--- src/rtl/mem_stage_ctrl_pkg.sv ---
// Shared definitions for the memory-stage sequencer: state encoding,
// timeout default and the alignment mask for halfword accesses.
package mem_stage_ctrl_pkg;

   typedef enum logic [1:0] {
      ST_IDLE = 2'b00,
      ST_BUSY = 2'b01,
      ST_DONE = 2'b10,
      ST_ERR  = 2'b11
   } mem_state_e;

   localparam int unsigned TIMEOUT_DEF    = 16;
   localparam logic [15:0] MEM_ALIGN_MASK = 16'h0001;

   function automatic logic is_misaligned(input logic [15:0] addr);
      return (addr & MEM_ALIGN_MASK) != 16'h0000;
   endfunction

endpackage

--- src/rtl/mem_stage_ctrl_timeout_cnt.sv ---
// Generic reset flop cell and the clearable, enabled, saturating timeout
// counter built from it; tc flags the last permitted BUSY cycle.
module mem_dff #(
   parameter int unsigned W = 1
) (
   input  logic         clk,
   input  logic         rst,
   input  logic [W-1:0] d,
   output logic [W-1:0] q
);
   always_ff @(posedge clk) begin
      if (!rst) q <= '0;
      else      q <= d;
   end
endmodule

module mem_timeout_cnt #(
   parameter int unsigned TIMEOUT = 16,
   parameter int unsigned CNT_W   = 8
) (
   input  logic clk,
   input  logic rst,
   input  logic clr,
   input  logic en,
   output logic tc
);
   localparam logic [CNT_W-1:0] TC_VAL = CNT_W'(TIMEOUT - 1);

   logic [CNT_W-1:0] cnt_d, cnt_q;

   // Saturates at TC_VAL so a stuck enable can never wrap back to zero.
   always_comb begin
      cnt_d = cnt_q;
      if (clr)             cnt_d = '0;
      else if (en && !tc)  cnt_d = cnt_q + CNT_W'(1);
   end

   mem_dff #(.W(CNT_W)) u_cnt (
      .clk (clk),
      .rst (rst),
      .d   (cnt_d),
      .q   (cnt_q)
   );

   assign tc = (cnt_q == TC_VAL);
endmodule

--- src/rtl/mem_stage_ctrl.sv ---
// Memory-stage sequencer: issues one data-memory request per X/M instruction,
// stalls upstream until completion, captures load data and flags errors.
module mem_stage_ctrl
   import mem_stage_ctrl_pkg::*;
#(
   parameter int unsigned TIMEOUT = TIMEOUT_DEF,
   parameter int unsigned CNT_W   = 8
) (
   input  logic        clk,
   input  logic        rst,
   input  logic [15:0] addrM,
   input  logic [15:0] wrtDataM,
   input  logic        memWrtM,
   input  logic        readEnM,
   output logic        memReqEn,
   output logic        memReqWr,
   output logic [15:0] memAddr,
   output logic [15:0] memWrData,
   input  logic        memDone,
   input  logic [15:0] memRdData,
   output logic        stallM,
   output logic [15:0] readDataM,
   output logic        errM
);
   mem_state_e  state_d, state_q;
   logic [15:0] rd_data_d, rd_data_q;
   logic        req, cnt_clr, cnt_en, cnt_tc;

   assign req = memWrtM | readEnM;

   always_comb begin
      state_d   = state_q;
      rd_data_d = rd_data_q;
      memReqEn  = 1'b0;
      stallM    = 1'b0;
      cnt_clr   = 1'b1;
      cnt_en    = 1'b0;
      unique case (state_q)
         ST_IDLE: begin
            if (req) begin
               if (is_misaligned(addrM)) begin
                  state_d = ST_ERR;
               end else begin
                  memReqEn = 1'b1;
                  stallM   = 1'b1;
                  state_d  = ST_BUSY;
               end
            end
         end
         ST_BUSY: begin
            stallM  = 1'b1;
            cnt_clr = 1'b0;
            // Completion beats timeout when both land in the same cycle.
            if (memDone) begin
               if (!memWrtM) rd_data_d = memRdData;
               state_d = ST_DONE;
            end else begin
               cnt_en = 1'b1;
               if (cnt_tc) state_d = ST_ERR;
            end
         end
         // The X/M register still holds the finished instruction here.
         ST_DONE: state_d = ST_IDLE;
         ST_ERR:  state_d = ST_ERR;
         default: state_d = ST_IDLE;
      endcase
   end

   always_ff @(posedge clk) begin
      if (!rst) begin
         state_q   <= ST_IDLE;
         rd_data_q <= 16'h0000;
      end else begin
         state_q   <= state_d;
         rd_data_q <= rd_data_d;
      end
   end

   mem_timeout_cnt #(.TIMEOUT(TIMEOUT), .CNT_W(CNT_W)) u_tmo (
      .clk (clk),
      .rst (rst),
      .clr (cnt_clr),
      .en  (cnt_en),
      .tc  (cnt_tc)
   );

   assign memReqWr  = memWrtM;
   assign memAddr   = addrM;
   assign memWrData = wrtDataM;
   assign readDataM = rd_data_q;
   assign errM      = (state_q == ST_ERR);
endmodule
--- config.mk ---
export PLATFORM = ihp-sg13g2
export DESIGN_NAME = mem_stage_ctrl
export DESIGN_NICKNAME = d
export VERILOG_FILES = /design/src/rtl/mem_stage_ctrl_pkg.sv /design/src/rtl/mem_stage_ctrl_timeout_cnt.sv /design/src/rtl/mem_stage_ctrl.sv
export SDC_FILE = /design/constraint.sdc
export NUM_CORES = 1
export LEC_CHECK = 0
export CAP_MARGIN = 0
export CORE_UTILIZATION = 64
export CTS_BUF_LIST = sg13g2_buf_4 sg13g2_buf_8
export DETAILED_ROUTE_END_ITERATION = 7
export DONT_BUFFER_PORTS = 1
export PLACE_DENSITY = 0.94
export SLEW_MARGIN = 30
export SYNTH_ARGS = -nofsm -noshare
export SYNTH_HDL_FRONTEND = slang
export SYNTH_HIERARCHICAL = 1
export SYNTH_SLANG_ARGS = --single-unit
export TNS_END_PERCENT = 30
--- constraint.sdc ---
create_clock -name clk -period 1.4 [get_ports clk]
set_input_delay 0.21 -clock clk [delete_from_list [all_inputs] [get_ports clk]]
set_output_delay 0.21 -clock clk [all_outputs]
set_load 0.02 [all_outputs]
--- ihp-sg13g2_excerpts/config.mk ---
# Some lines of ihp-sg13g2/config.mk
# A value set with ?= is a default, which the design's own settings replace.
export DONT_USE_CELLS += \
sg13g2_lgcp_1 \
sg13g2_sighold \
sg13g2_slgcp_1 \
sg13g2_dfrbp_2
export IO_PLACER_V ?= Metal2
export IO_PLACER_H ?= Metal3
export MIN_ROUTING_LAYER    ?= Metal2
export MAX_ROUTING_LAYER    ?= Metal5
--- ihp-sg13g2_excerpts/tech.lef ---
# Some lines of ihp-sg13g2/lef/sg13g2_tech.lef
LAYER Metal2
  TYPE ROUTING ;
  DIRECTION VERTICAL ;
  PITCH 0.48 ;
  WIDTH 0.20 ;
END Metal2
LAYER Metal3
  TYPE ROUTING ;
  DIRECTION HORIZONTAL ;
  PITCH 0.42 ;
  WIDTH 0.20 ;
END Metal3
LAYER Metal4
  TYPE ROUTING ;
  DIRECTION VERTICAL ;
  PITCH 0.48 ;
  WIDTH 0.20 ;
END Metal4
LAYER Metal5
  TYPE ROUTING ;
  DIRECTION HORIZONTAL ;
  PITCH 0.42 ;
  WIDTH 0.20 ;
END Metal5
# Some lines of ihp-sg13g2/lef/sg13g2_stdcell.lef
SITE CoreSite
  CLASS CORE ;
  SIZE 0.48 BY 3.78 ;
END CoreSite
--- ihp-sg13g2_excerpts/setRC.tcl ---
# Some lines of ihp-sg13g2/setRC.tcl
# Resistance in kohm and capacitance in pF, per um of wire. Final timing uses extracted values instead.
set_layer_rc -layer Metal2 -resistance 2.53519E-03 -capacitance 1.69121E-04
set_layer_rc -layer Metal3 -resistance 1.54329E-03 -capacitance 1.82832E-04
set_layer_rc -layer Metal4 -resistance 6.31424E-04 -capacitance 1.66454E-04
set_layer_rc -layer Metal5 -resistance 6.84051E-04 -capacitance 8.57431E-05
set_wire_rc -signal -resistance 2.07259E-03 -capacitance 1.73072E-04
set_wire_rc -clock -resistance 2.48603E-03 -capacitance 1.44812E-04
--- ihp-sg13g2_excerpts/cells.lib ---
/* Excerpt of the cell library that the flow read, with its values unchanged. Cells: for some kinds
   of gate, the type with the most instances after synthesis (run 1). It also covers part of the
   worst setup path after layout (run 1). Some of that path's arcs have their delay table, with only
   the index points near the path's slews and loads. Of an arc's conditions, only those that set its
   delay on the path are kept. Everything else is left out. */
/* ihp-sg13g2/lib/sg13g2_stdcell_typ_1p20V_25C.lib */
library (sg13g2_stdcell_typ_1p20V_25C) {
  delay_model : table_lookup;
  capacitive_load_unit (1,pf);
  leakage_power_unit : "1pW";
  time_unit : "1ns";
  voltage_unit : "1V";
  nom_temperature : 25;
  nom_voltage : 1.2;
  operating_conditions (sg13g2_stdcell_typ_1p20V_25C) {
    process : 1;
    temperature : 25;
    voltage : 1.2;
  }
  lu_table_template (TIMING_DELAY_7x7ds1) {
    variable_1 : input_net_transition;
    variable_2 : total_output_net_capacitance;
  }
  cell (sg13g2_and2_1) {
    area : 9.072;
    cell_leakage_power : 137.61;
    pin (X) {
      direction : "output";
      function : "(A*B)";
      timing () {
        related_pin : "A";
        timing_sense : positive_unate;
        timing_type : combinational;
        cell_rise (TIMING_DELAY_7x7ds1) {
          index_1 ("0.0186, 0.0966");
          index_2 ("0.001, 0.0234, 0.039");
          values ( \
            "0.0662975, 0.135082, 0.178785", \
            "0.0984872, 0.168245, 0.211872" \
          );
        }
      }
    }
    pin (A) {
      direction : "input";
      capacitance : 0.00254256;
    }
    pin (B) {
      direction : "input";
      capacitance : 0.00253612;
    }
  }
  cell (sg13g2_and4_1) {
    area : 14.5152;
    pin (X) {
      direction : "output";
      function : "(A*B*C*D)";
      timing () {
        related_pin : "C";
        timing_sense : positive_unate;
        timing_type : combinational;
        cell_rise (TIMING_DELAY_7x7ds1) {
          index_1 ("0.0186, 0.0966, 0.174");
          index_2 ("0.001, 0.0234, 0.039");
          values ( \
            "0.135677, 0.218892, 0.264012", \
            "0.163985, 0.247489, 0.292928", \
            "0.185561, 0.270213, 0.315775" \
          );
        }
      }
    }
    pin (A) {
      direction : "input";
      capacitance : 0.00236977;
    }
    pin (B) {
      direction : "input";
      capacitance : 0.00249579;
    }
    pin (C) {
      direction : "input";
      capacitance : 0.00249119;
    }
    pin (D) {
      direction : "input";
      capacitance : 0.00249915;
    }
  }
  cell (sg13g2_buf_1) {
    area : 7.2576;
    cell_leakage_power : 110.317;
    pin (X) {
      direction : "output";
      function : "A";
    }
    pin (A) {
      direction : "input";
      capacitance : 0.00226339;
    }
  }
  cell (sg13g2_dfrbpq_1) {
    area : 48.9888;
    cell_leakage_power : 510.516;
    pin (Q) {
      direction : "output";
      function : "IQ";
      timing () {
        related_pin : "CLK";
        timing_sense : non_unate;
        timing_type : rising_edge;
        cell_fall (TIMING_DELAY_7x7ds1) {
          index_1 ("0.0186, 0.0966");
          index_2 ("0.001, 0.0234");
          values ( \
            "0.154285, 0.209118", \
            "0.191894, 0.246853" \
          );
        }
      }
    }
    pin (CLK) {
      direction : "input";
      capacitance : 0.00276968;
    }
    pin (D) {
      direction : "input";
      capacitance : 0.00141962;
    }
    pin (RESET_B) {
      direction : "input";
      capacitance : 0.00508666;
    }
    ff (IQ,IQN) {
      clear : "RESET_B'";
      clocked_on : "CLK";
      next_state : "D";
    }
  }
  cell (sg13g2_mux2_1) {
    area : 18.144;
    cell_leakage_power : 246.339;
    pin (X) {
      direction : "output";
      function : "(!S*A0)+(S*A1)";
      timing () {
        related_pin : "S";
        timing_sense : negative_unate;
        timing_type : combinational;
        when : "(A0 * !A1)";
        cell_rise (TIMING_DELAY_7x7ds1) {
          index_1 ("0.0966, 0.174");
          index_2 ("0.001, 0.0234");
          values ( \
            "0.148863, 0.218209", \
            "0.169573, 0.238893" \
          );
        }
      }
    }
    pin (A0) {
      direction : "input";
      capacitance : 0.00278055;
    }
    pin (A1) {
      direction : "input";
      capacitance : 0.00288461;
    }
    pin (S) {
      direction : "input";
      capacitance : 0.00505031;
    }
  }
  cell (sg13g2_nand2b_2) {
    area : 14.5152;
    pin (Y) {
      direction : "output";
      function : "!(!A_N*B)";
      timing () {
        related_pin : "A_N";
        timing_sense : positive_unate;
        timing_type : combinational;
        cell_fall (TIMING_DELAY_7x7ds1) {
          index_1 ("0.0186, 0.0966");
          index_2 ("0.001, 0.0468");
          values ( \
            "0.0842136, 0.188233", \
            "0.122387, 0.226631" \
          );
        }
      }
    }
    pin (A_N) {
      direction : "input";
      capacitance : 0.00219968;
    }
    pin (B) {
      direction : "input";
      capacitance : 0.00561566;
    }
  }
  cell (sg13g2_nor2_2) {
    area : 10.8864;
    pin (Y) {
      direction : "output";
      function : "!(A+B)";
      timing () {
        related_pin : "B";
        timing_sense : negative_unate;
        timing_type : combinational;
        cell_rise (TIMING_DELAY_7x7ds1) {
          index_1 ("0.0186, 0.0966, 0.174");
          index_2 ("0.001, 0.0234");
          values ( \
            "0.0310609, 0.0993172", \
            "0.0515849, 0.133242", \
            "0.062146, 0.161613" \
          );
        }
      }
    }
    pin (A) {
      direction : "input";
      capacitance : 0.00580332;
    }
    pin (B) {
      direction : "input";
      capacitance : 0.00560432;
    }
  }
}
Cells and area after synthesis (run 1), for the excerpt's cell types
{"cell": "and2_1", "n": 43, "area_um2": 390.1}
{"cell": "buf_1", "n": 38, "area_um2": 275.8}
{"cell": "dfrbpq_1", "n": 26, "area_um2": 1273.7}
{"cell": "mux2_1", "n": 12, "area_um2": 217.7}
{"cell": "and4_1", "n": 2, "area_um2": 29.0}
{"cell": "nand2b_2", "n": 1, "area_um2": 14.5}
{"cell": "other types (19)", "n": 55, "area_um2": 584.2}
{"cell": "total", "n": 177, "area_um2": 2785.1}

Slew, load and delay along the final worst setup path (run 1)
With extracted wires. A load is pins plus wire; the timer also models wire resistance, so a delay can differ from the table's value at that load.
{"block": "layout_launch", "path_kind": "reg2reg", "launch_clk_at_ns": 0.1928}
{"cell": "dfrbpq_1", "arc": "CLK -> Q", "edges": "rise -> fall", "input_wire_delay_ns": 0.0000, "input_transition_ns": 0.0514, "fanout": 5, "load_cap_pF": 0.0192, "cell_delay_ns": 0.2146}
{"cell": "nand2b_2", "arc": "A_N -> Y", "edges": "fall -> fall", "input_wire_delay_ns": 0.0002, "input_transition_ns": 0.0668, "fanout": 8, "load_cap_pF": 0.0356, "cell_delay_ns": 0.1862}
{"cell": "nor2_2", "arc": "B -> Y", "edges": "fall -> rise", "input_wire_delay_ns": 0.0003, "input_transition_ns": 0.1268, "fanout": 5, "load_cap_pF": 0.0222, "cell_delay_ns": 0.1394}
{"cell": "and4_1", "arc": "C -> X", "edges": "rise -> rise", "input_wire_delay_ns": 0.0003, "input_transition_ns": 0.1228, "fanout": 3, "load_cap_pF": 0.0140, "cell_delay_ns": 0.2200}
{"cell": "nand4_1", "arc": "D -> Y", "edges": "rise -> fall", "input_wire_delay_ns": 0.0001, "input_transition_ns": 0.0800, "fanout": 1, "load_cap_pF": 0.0073, "cell_delay_ns": 0.1537}
{"cell": "mux2_1", "arc": "S -> X", "edges": "fall -> rise", "input_wire_delay_ns": 0.0001, "input_transition_ns": 0.1212, "fanout": 1, "load_cap_pF": 0.0040, "cell_delay_ns": 0.1646}
{"cell": "and2_1", "arc": "A -> X", "edges": "rise -> rise", "input_wire_delay_ns": 0.0000, "input_transition_ns": 0.0364, "fanout": 1, "load_cap_pF": 0.0016, "cell_delay_ns": 0.0756}
{"block": "layout_path_end", "t_arrival_ns": 1.3479, "t_required_ns": 1.4800, "path_slack_ns": 0.1321}

==> results of run 1 <==
-- where the power goes --
part | internal [mW] | switching, mW
Sequential | 1.03 | 0.0176
Clock | 0.136 | 0.158
Combinational | 0.0382 | 0.0477
Total | 1.20 | 0.223
-- worst paths after layout --
kind / from / to / slack [ns] / cells after the start
max reg2reg: state_q[1] / u_tmo/u_cnt/q[6] / 0.13 / 6
min reg2reg: state_q[0] / state_q[1] / 0.36 / 2
min: rst / u_tmo/u_cnt/q[2] / 0.1 / 1
max: state_q[1] / u_tmo/u_cnt/q[6] / 0.13 / 6
-- state kept, by name, indices dropped and copies added, names as in the netlist --
signal	cells
state_q	2
u_tmo/u_cnt/q	8
readDataM	16
-- routing by layer --
metal	track usage	up-vias	wire [um]
Metal5	0	-	0
Metal1	-	540	-
Metal4	0.006616	0	217
Metal3	0.08676	57	1887
Metal2	0.2042	534	2990
-- logic make-up (layout without fill, tap and decap cells) --
kind of cell	count (synthesis)	in the layout	share of synthesized area
compound gates	14	14	0.04560
buf+inv	44	18	0.1173
flops	26	26	0.4573
mux	18	18	0.1212
other cells	2	26	0.005212
simple gates	73	73	0.2534
-- worst max-delay path: stages, from the launching register on --
cell             delay, ns
sg13g2_dfrbpq_1       0.21
sg13g2_nand2b_2       0.19
sg13g2_nor2_2         0.14
sg13g2_and4_1         0.22
sg13g2_nand4_1        0.15
sg13g2_mux2_1         0.16
sg13g2_and2_1         0.08
-- timing repair --
item,CTS,global route
endpoints found under the hold margin,0,0
setup buffers,1,0
resized for setup,0,1
setup endpoints to repair,2,1
pin swaps,1,0
-- layout make-up --
class                           instances  area [sq um]  area share
Clock inverter                          2         10.89    0.003868
Multi-Input combinational cell        105          1174      0.4171
Inverter                                5         27.22    0.009671
Tie cell                               26         188.7     0.06705
Sequential cell                        26          1274      0.4526
Timing Repair Buffer                    6         67.13     0.02386
Clock buffer                            5         72.58     0.02579
-- through the flow --
step	instance area [sq um]	power, mW	std cells	hold WS [ns]	setup WS [ns]
6_report	2814	1.424	175	0.09886	0.1321
3_3_place_gp	2713	1.135	167	0.3122	0.1254
5_1_grt	2814	1.472	175	0.09964	0.03895
4_1_cts	2811	1.428	175	0.1108	0.09081
3_5_place_dp	2713	1.140	167	0.3161	0.003448
2_1_floorplan	2959	1.177	201	0.2965	0.1590
-- layout by cell type, fill, tap and decap left out --
cell             count
sg13g2_buf_8         1
sg13g2_inv_1         7
sg13g2_and2_1       43
sg13g2_nor2_2        1
sg13g2_tiehi        26
sg13g2_o21ai_1       7
sg13g2_and4_1        2
sg13g2_nor3_1        3
sg13g2_mux2_1       12
sg13g2_nor4_2        1
sg13g2_nor3_2        1
sg13g2_buf_1         4
sg13g2_nand4_1       3
sg13g2_a21oi_1       7
sg13g2_nor2b_1       3
sg13g2_mux2_2        6
sg13g2_nor4_1        1
sg13g2_nand2b_1      1
sg13g2_or2_1         1
sg13g2_nor2_1        6
sg13g2_and3_1        1
sg13g2_or3_1         1
sg13g2_nand2b_2      1
sg13g2_nand3_1       3
sg13g2_or4_1         1
sg13g2_buf_4         6
sg13g2_dfrbpq_1     26
==> key figures, run 1 <==
Outcome
  – Result of the run: completed

Routing
  – DR iter-0 viols: 104
  – DRC violations left: 0
  – Drt pass-1 iters: 4
  – Post-DR wirelength/cell: 29.11 um
  – Number of antenna-violating nets in the routed design: 0
  – Routed Wire Length: 5.095 mm
  – Detailed-route via count: 1,131
  – Detail-routed via count per cell: 6.463

CTS
  – Number of CTS-inserted buffers: 5
  – Clock tree from TritonCTS: built
  – Buffers from clock root to sink, at most: 2
  – Quantity of hold-fixing buffers added after cts: 0
  – H-tree Lvls: 2
  – Clock transition at path regs: 0.05 ns
  – Number of sinks on the clock net: 26
  – Latest clock arrival within the worst-skew pair: 0.19 ns
  – Root buffer cell: sg13g2_buf_4

Worst setup path
  – Arrival time worst endpoint: 1.35 ns
  – Worst Path Class, Setup: reg -> reg
  – Critical path peak fanout: 8
  – Kind of end point of the critical path: register
  – Category of the worst setup path launch point: register
  – Required @ worst endpoint: 1.48 ns

Floorplanning
  – Die footprint: 10,190 sq um
  – Standard cell core area: 4195 sq um
  – Vertical extent of the die: 101.0 um
  – Number of well taps: 0
  – Initial Util: 0.6639
  – Num rows: 17
  – Io pins: 105
  – Horizontal die dimension: 101.0 um

Logic synthesis
  – Cells after Synth: 177
  – Dominant synthesized flop cell: sg13g2_dfrbpq_1
  – Area of the mapped netlist: 2785 sq um
  – Synth Warn #: 5
  – Avg Inst Size Synth: 15.74 sq um
  – Number of distinct standard cells referenced by the synthesized netlist: 25
  – Most instantiated library cell after synthesis: sg13g2_and2_1
  – Synth area leader: sg13g2_dfrbpq_1
  – Seq/Total Area, Yosys: 0.4573
  – Cell types occupying the most area after synthesis: sg13g2_dfrbpq_1, sg13g2_and2_1, sg13g2_buf_1
  – Top cells by count, synth: sg13g2_and2_1, sg13g2_buf_1, sg13g2_dfrbpq_1, sg13g2_mux2_1
  – Area share of the largest cell type after synthesis: 0.4573
  – Number of synthesized register bits: 26

Final layout
  – Layout net count: 228
  – Number of diodes: 0
  – Proportion of layout cells with a drive suffix above 1: 0.09714
  – Layout filler cell count: 195
  – Area growth from synthesis to layout: 1.042%
  – Core Util, Final: 0.6708

Global routing
  – Number of antenna violations at the first check in global routing: 0
  – Pin count of the biggest net entering global routing: 43
  – GRT Util Overall: 0.06991
  – Global-route wire length before repair: 7.963 mm
  – Aggregate global routing overflow: 0
  – Number of global-route vias before repair: 1,120

Timing
  – Final count of negative-setup-slack endpoints: 0
  – Clock Skews: 0.005938 ns
  – Clock period minus worst slack: 1.268 ns
  – Max Slew Vio Count: 0
  – Least-Margin Pin Slew: 0.3777 ns
  – Max frequency: 0.7887 GHz
  – Setup repair after global routing missed its margin: false
  – Total count of hold-check failures in the final report: 0
  – Slew headroom: 0.8493
  – Number of max-fanout violations in the final report: 0
  – Period Utilization, post-route: 0.9057
  – Total negative slack: 0 ns

Placement
  – Post-DP HPWL: 3.986 mm
  – Number of port buffers: 0
  – Final RePlAce weighted congestion: 0.5058

Worst hold path
  – Worst hold-check path type: in -> reg

Power and ir drop
  – Leak: 102.2 nW
  – Power density normalized to cell area: 506.0 nW/um^2
  – IR Drop Worst-Case VDD: 2895 uV

Run
  – Max-cap violations: 0
(Power assumes the default switching activity.)
==> run 2, diff against run 1 <==
--- a/config.mk
+++ b/config.mk
@@ -6,11 +6,13 @@
 export NUM_CORES = 1
 export LEC_CHECK = 0
 export CAP_MARGIN = 0
-export CORE_UTILIZATION = 64
+export CELL_PAD_IN_SITES_DETAIL_PLACEMENT = 0
+export CELL_PAD_IN_SITES_GLOBAL_PLACEMENT = 1
+export CORE_UTILIZATION = 46
 export CTS_BUF_LIST = sg13g2_buf_4 sg13g2_buf_8
 export DETAILED_ROUTE_END_ITERATION = 7
 export DONT_BUFFER_PORTS = 1
-export PLACE_DENSITY = 0.94
+export PLACE_DENSITY = 0.93
 export SLEW_MARGIN = 30
 export SYNTH_ARGS = -nofsm -noshare
 export SYNTH_HDL_FRONTEND = slang
==> run 2 against run 1 <==
Against the previous run: sequential share of layout area increased by 0.29 points; clock power about the same; global-route usage shrank 1.8 points; utilization down 19 points; wire length is 13% lower; die area is 25% higher; sequential cell count did not move; design area down 0.64%; non-clock buffer count rose by 1; worst hold slack better by 0.0023 ns; critical endpoint is now u_tmo/u_cnt/q[4]; highest routed layer unchanged.
==> key figures, run 2 (synthesized netlist as in run 1, its figures left out) <==
Outcome
  – Result of the run: completed

CTS
  – Quantity of hold-fixing buffers added after cts: 0
  – Clock tree from TritonCTS: built
  – Buffers from clock root to sink, at most: 2
  – Number of sinks on the clock net: 26
  – H-tree Lvls: 2
  – Latest clock arrival within the worst-skew pair: 0.19 ns
  – Number of post-CTS setup repair buffers: 0
  – Post-cts gate resize count: 0
  – Root buffer cell: sg13g2_buf_4
  – Number of CTS-inserted buffers: 5
  – Clock transition at path regs: 0.05 ns

Final layout
  – Highest-count cells in the layout ignoring fill and taps: sg13g2_and2_1, sg13g2_dfrbpq_1, sg13g2_tiehi, sg13g2_mux2_1
  – Number of diodes: 0
  – Largest register FFs: 16
  – Proportion of layout cells with a drive suffix above 1: 0.08523
  – Core Util, Final: 0.4786
  – Number of non-filler instances in the completed layout: 176
  – Area growth from synthesis to layout: 0.3909%
  – Layout net count: 229
  – Most frequent standard cell in the layout excluding fill and tap cells: sg13g2_and2_1

Worst setup path
  – Register-to-register setup slack: 0.09 ns
  – Arrival time worst endpoint: 1.39 ns
  – Critical path peak fanout: 5
  – Maximum single-stage delay on the critical path: 0.29 ns
  – Depth of the worst register-to-register path: 6
  – CP Capture Point: u_tmo/u_cnt/q[4]
  – Kind of end point of the critical path: register
  – Slowest cell on the critical path: sg13g2_nand4_1
  – Required @ worst endpoint: 1.48 ns
  – Category of the worst setup path launch point: register
  – End of the worst register-to-register path: u_tmo/u_cnt/q[4]
  – R2r startpoint: state_q[1]
  – Critical Path Start: state_q[1]
  – Sequence of cells on the critical path: nand2b_2 > nor2_1 > nand4_1 > or4_1 > a21oi_1 > and2_1
  – Worst Path Class, Setup: reg -> reg

Timing
  – Number of max-fanout violations in the final report: 0
  – Max frequency: 0.7642 GHz
  – Setup repair after global routing missed its margin: false
  – Total count of hold-check failures in the final report: 0
  – Clock period minus worst slack: 1.309 ns
  – Period Utilization, post-route: 0.9347
  – Max Slew Vio Count: 0
  – Slew headroom: 0.8958
  – Final critical-path setup slack: 0.09141 ns
  – Least-Margin Pin Slew: 0.2613 ns
  – Hold WS: 0.1012 ns
  – Clock Skews: 0.003468 ns
  – Total negative slack: 0 ns
  – Final count of negative-setup-slack endpoints: 0

Floorplanning
  – Number of well taps: 0
  – Num rows: 20
  – Standard cell core area: 5842 sq um
  – Initial Util: 0.4767
  – Die footprint: 12,730 sq um
  – Horizontal die dimension: 112.8 um
  – Vertical extent of the die: 112.8 um
  – Io pins: 105

Global routing
  – Global-route wire length before repair: 7.063 mm
  – Number of antenna violations at the first check in global routing: 0
  – GRT Util Overall: 0.05169
  – Aggregate global routing overflow: 0
  – Pin count of the biggest net entering global routing: 43
  – Number of global-route vias before repair: 1,046

Routing
  – DR iter-0 viols: 34
  – DRC violations left: 0
  – Drt pass-1 iters: 4
  – Routed Wire Length: 4.430 mm
  – Metal2 WL: 2.560 mm
  – Length of routed Metal4 wiring: 51 um
  – Wire length on Metal3: 1.819 mm
  – Number of antenna-violating nets in the routed design: 0
  – Detailed-route via count: 1,014
  – Detail-routed via count per cell: 5.761
  – Post-DR wirelength/cell: 25.17 um

Run
  – Max-cap violations: 0

Power and ir drop
  – IR Drop Worst-Case VDD: 2132 uV
  – Power density normalized to cell area: 506.8 nW/um^2
  – Leak: 200.3 nW

Placement
  – Number of placed instances, taps included: 169
  – Post-DP HPWL: 3.591 mm
  – Worst slack at placement: 0.1438 ns
  – Number of port buffers: 0
  – Final RePlAce weighted congestion: 0.4894

Worst hold path
  – Worst hold-check path type: in -> reg
run 2: changes by cell type in the layout (fill, tap and decap cells not counted):
cell / previous run / this run
sg13g2_nor2_1: 6 / 7
sg13g2_buf_4: 6 / 5
sg13g2_nor2_2: 1 / 0
sg13g2_buf_2: 0 / 1
sg13g2_buf_8: 1 / 0
sg13g2_buf_1: 4 / 6
run 2: worst min path at each step:
| stage | start | to | slack (ns) | cells after the start |
|---|---|---|---|---|
| detailed placement | rst | u_tmo/u_cnt/q[4] | 0.31 | 1 |
| floorplan | rst | u_tmo/u_cnt/q[0] | 0.30 | 1 |
| CTS | rst | u_tmo/u_cnt/q[4] | 0.11 | 1 |
| global route | rst | u_tmo/u_cnt/q[7] | 0.10 | 1 |
| finish | rst | u_tmo/u_cnt/q[3] | 0.10 | 1 |
| global placement | rst | u_tmo/u_cnt/q[4] | 0.31 | 1 |
run 2: metal layers:
layer	track usage	share of wire	vias to the layer above
Metal5	0	0	-
Metal4	0.0007639	0.012	0
Metal3	0.07338	0.41	16
Metal2	0.1413	0.58	455
Metal1	-	-	543
run 2: report_power, final:
group | internal, mW | total, mW | switching [mW]
Sequential | 1.03 | 1.04 | 0.0176
Clock | 0.136 | 0.292 | 0.155
Combinational | 0.0371 | 0.0817 | 0.0446
Total | 1.20 | 1.42 | 0.217
run 2: through the flow:
step                      cell area [sq um]  power, mW
final                                  2796      1.417
after global routing                   2796      1.471
after CTS                              2796      1.429
after detailed placement               2713      1.140
after global placement                 2713      1.135
after floorplan                        2959      1.177
run 2: layout make-up:
class,count,area (sq um)
clock inverters,2,10.89
clock buffers,5,72.58
flip-flops and latches,26,1274
tie cells,26,188.7
repair buffers,7,52.62
multi-input cells,105,1170
fillers,346,3046
inverters,5,27.22
run 2: worst max-delay path, delay by kind of cell (launching register included):
kind               cells  cell delay, ns
DFF                    1            0.21
AOI/OAI and AO/OA      1            0.07
and+or+nand+nor        5            0.92
==> run 3, diff against run 2 <==
--- a/config.mk
+++ b/config.mk
@@ -8,6 +8,7 @@
 export CAP_MARGIN = 0
 export CELL_PAD_IN_SITES_DETAIL_PLACEMENT = 0
 export CELL_PAD_IN_SITES_GLOBAL_PLACEMENT = 1
+export CORE_MARGIN = 17
 export CORE_UTILIZATION = 46
 export CTS_BUF_LIST = sg13g2_buf_4 sg13g2_buf_8
 export DETAILED_ROUTE_END_ITERATION = 7
==> run 3 against run 2 <==
Against the previous run: highest routed layer is now Metal5; maximum frequency grew 7.2%; critical path depth is the same; die area is 1.8% lower; wire length down 1.6%; final cell count unchanged; worst hold slack worse by 0.0071 ns; total power is 0.62% higher; clock power up 2%; worst setup slack gained 0.088 ns; largest power group unchanged; sequential cell count is the same; clock-buffer cell count unchanged; sequential share of layout area decreased by 0.26 points.
==> key figures, run 3 (synthesized netlist as in run 1, its figures left out) <==
Final layout
  – Proportion of layout cells with a drive suffix above 1: 0.09091
  – Highest-count cells in the layout ignoring fill and taps: sg13g2_and2_1, sg13g2_dfrbpq_1, sg13g2_tiehi, sg13g2_mux2_1
  – Number of non-filler instances in the completed layout: 176
  – Non-Filler Cell Area, Final: 2812 sq um
  – Most frequent standard cell in the layout excluding fill and tap cells: sg13g2_and2_1
  – Layout filler cell count: 336
  – Layout net count: 229
  – Largest register FFs: 16
  – Area growth from synthesis to layout: 0.9772%
  – Core Util, Final: 0.4814
  – Number of diodes: 0

Floorplanning
  – Number of well taps: 0
  – Vertical extent of the die: 111.8 um
  – Initial Util: 0.4767
  – Standard cell core area: 5842 sq um
  – Horizontal die dimension: 111.8 um
  – Num rows: 20
  – Io pins: 105
  – Die footprint: 12,500 sq um

Worst setup path
  – Depth of the worst register-to-register path: 6
  – End of the worst register-to-register path: u_tmo/u_cnt/q[6]
  – Critical path peak fanout: 5
  – Arrival time worst endpoint: 1.31 ns
  – Category of the worst setup path launch point: register
  – R2r startpoint: state_q[1]
  – Required @ worst endpoint: 1.49 ns
  – Kind of end point of the critical path: register
  – Worst Path Class, Setup: reg -> reg
  – Register-to-register setup slack: 0.18 ns

Timing
  – Slew headroom: 0.9000
  – Clock period minus worst slack: 1.221 ns
  – Least-Margin Pin Slew: 0.2507 ns
  – Period Utilization, post-route: 0.8719
  – Final critical-path setup slack: 0.1793 ns
  – Number of max-fanout violations in the final report: 0
  – Total negative slack: 0 ns
  – Setup repair after global routing missed its margin: false
  – Clock Skews: 0.005205 ns
  – Max Slew Vio Count: 0
  – Final count of negative-setup-slack endpoints: 0
  – Total count of hold-check failures in the final report: 0
  – Hold WS: 0.09414 ns
  – Max frequency: 0.8192 GHz

Routing
  – DRC violations left: 0
  – Detailed-route via count: 1,035
  – Post-DR wirelength/cell: 24.77 um
  – Detail-routed via count per cell: 5.881
  – Number of antenna-violating nets in the routed design: 0
  – DR iter-0 viols: 47
  – Routed Wire Length: 4.359 mm
  – Drt pass-1 iters: 4

CTS
  – Clock transition at path regs: 0.05 ns
  – Quantity of hold-fixing buffers added after cts: 0
  – Root buffer cell: sg13g2_buf_4
  – H-tree Lvls: 2
  – Number of post-CTS setup repair buffers: 0
  – Number of CTS-inserted buffers: 5
  – Post-cts gate resize count: 0
  – Number of sinks on the clock net: 26
  – Latest clock arrival within the worst-skew pair: 0.20 ns
  – Buffers from clock root to sink, at most: 2
  – Clock tree from TritonCTS: built

Worst hold path
  – Cell count of the worst hold path: 1
  – Worst hold-check path type: in -> reg
  – Worst Hold End: u_tmo/u_cnt/q[4]
  – Hold path start: rst

Power and ir drop
  – Power density normalized to cell area: 506.9 nW/um^2
  – Share of total power consumed by net switching: 0.1575
  – Leak: 202.2 nW
  – Power share of the sequential group: 0.732
  – Part of the total power dissipated in the clock network: 0.210
  – Power share of the combinational group: 0.058
  – Overall power consumption: 1.426 mW
  – Power dissipated by switching net loads: 0.2245 mW
  – Total internal power: 1.201 mW
  – IR Drop Worst-Case VDD: 2136 uV

Placement
  – Worst slack at placement: 0.1362 ns
  – Number of port buffers: 0
  – Final RePlAce weighted congestion: 0.4877
  – Number of placed instances, taps included: 168
  – Area of placed instances: 2720 sq um
  – Post-DP HPWL: 3.466 mm

Global routing
  – Number of global-route vias before repair: 1,019
  – Aggregate global routing overflow: 0
  – Pin count of the biggest net entering global routing: 43
  – Number of antenna violations at the first check in global routing: 0
  – Global-route wire length before repair: 7.077 mm
  – GRT Util Overall: 0.05137

Run
  – Max-cap violations: 0

Outcome
  – Result of the run: completed
==> run 3: cell count changes in the layout (fill, tap and decap cells not counted) <==
| cell | delta |
|---|---|
| sg13g2_buf_8 | +1 |
| sg13g2_buf_1 | -1 |
==> run 3: layer usage <==
metal / share of wire / wire [um] / global-route usage / up-vias
Metal1: - / - / - / 542
Metal2: 0.57 / 2496 / 0.1399 / 464
Metal3: 0.40 / 1762 / 0.07370 / 25
Metal4: 0.022 / 94 / 0.0003874 / 4
Metal5: 0.0014 / 6 / 0 / -
==> run 3: worst max-delay path, stage by stage, from the launching register on <==
cell	delay, ns
sg13g2_dfrbpq_1	0.22
sg13g2_nand2b_2	0.12
sg13g2_nor2_1	0.16
sg13g2_and4_1	0.23
sg13g2_nand4_1	0.14
sg13g2_mux2_1	0.16
sg13g2_and2_1	0.08
==> run 3: cell type report <==
class	count	area [sq um]	share of cell area
flip-flops and latches	26	1274	0.4529
clock buffers	5	72.58	0.02581
clock inverters	2	10.89	0.003871
inverters	5	27.22	0.009677
multi-input cells	105	1170	0.4161
repair buffers	7	68.95	0.02452
tie cells	26	188.7	0.06710
==> run 3: worst max path at each step <==
| stage | from | to | slack [ns] |
|---|---|---|---|
| 2_1_floorplan | state_q[1] | u_tmo/u_cnt/q[4] | 0.16 |
| 4_1_cts | state_q[1] | u_tmo/u_cnt/q[4] | 0.12 |
| 3_3_place_gp | state_q[1] | u_tmo/u_cnt/q[4] | 0.20 |
| 6_report | state_q[1] | u_tmo/u_cnt/q[6] | 0.18 |
| 3_5_place_dp | state_q[1] | u_tmo/u_cnt/q[4] | 0.14 |
| 5_1_grt | state_q[1] | u_tmo/u_cnt/q[4] | 0.08 |
==> run 3: power groups by stage <==
stage,registers (mW),clock network [mW],logic [mW]
2_1_floorplan,1.05,0,0.123
3_3_place_gp,1.06,0,0.0789
3_5_place_dp,1.06,0,0.0817
4_1_cts,1.04,0.312,0.0822
5_1_grt,1.04,0.342,0.0939
6_report,1.04,0.299,0.0828
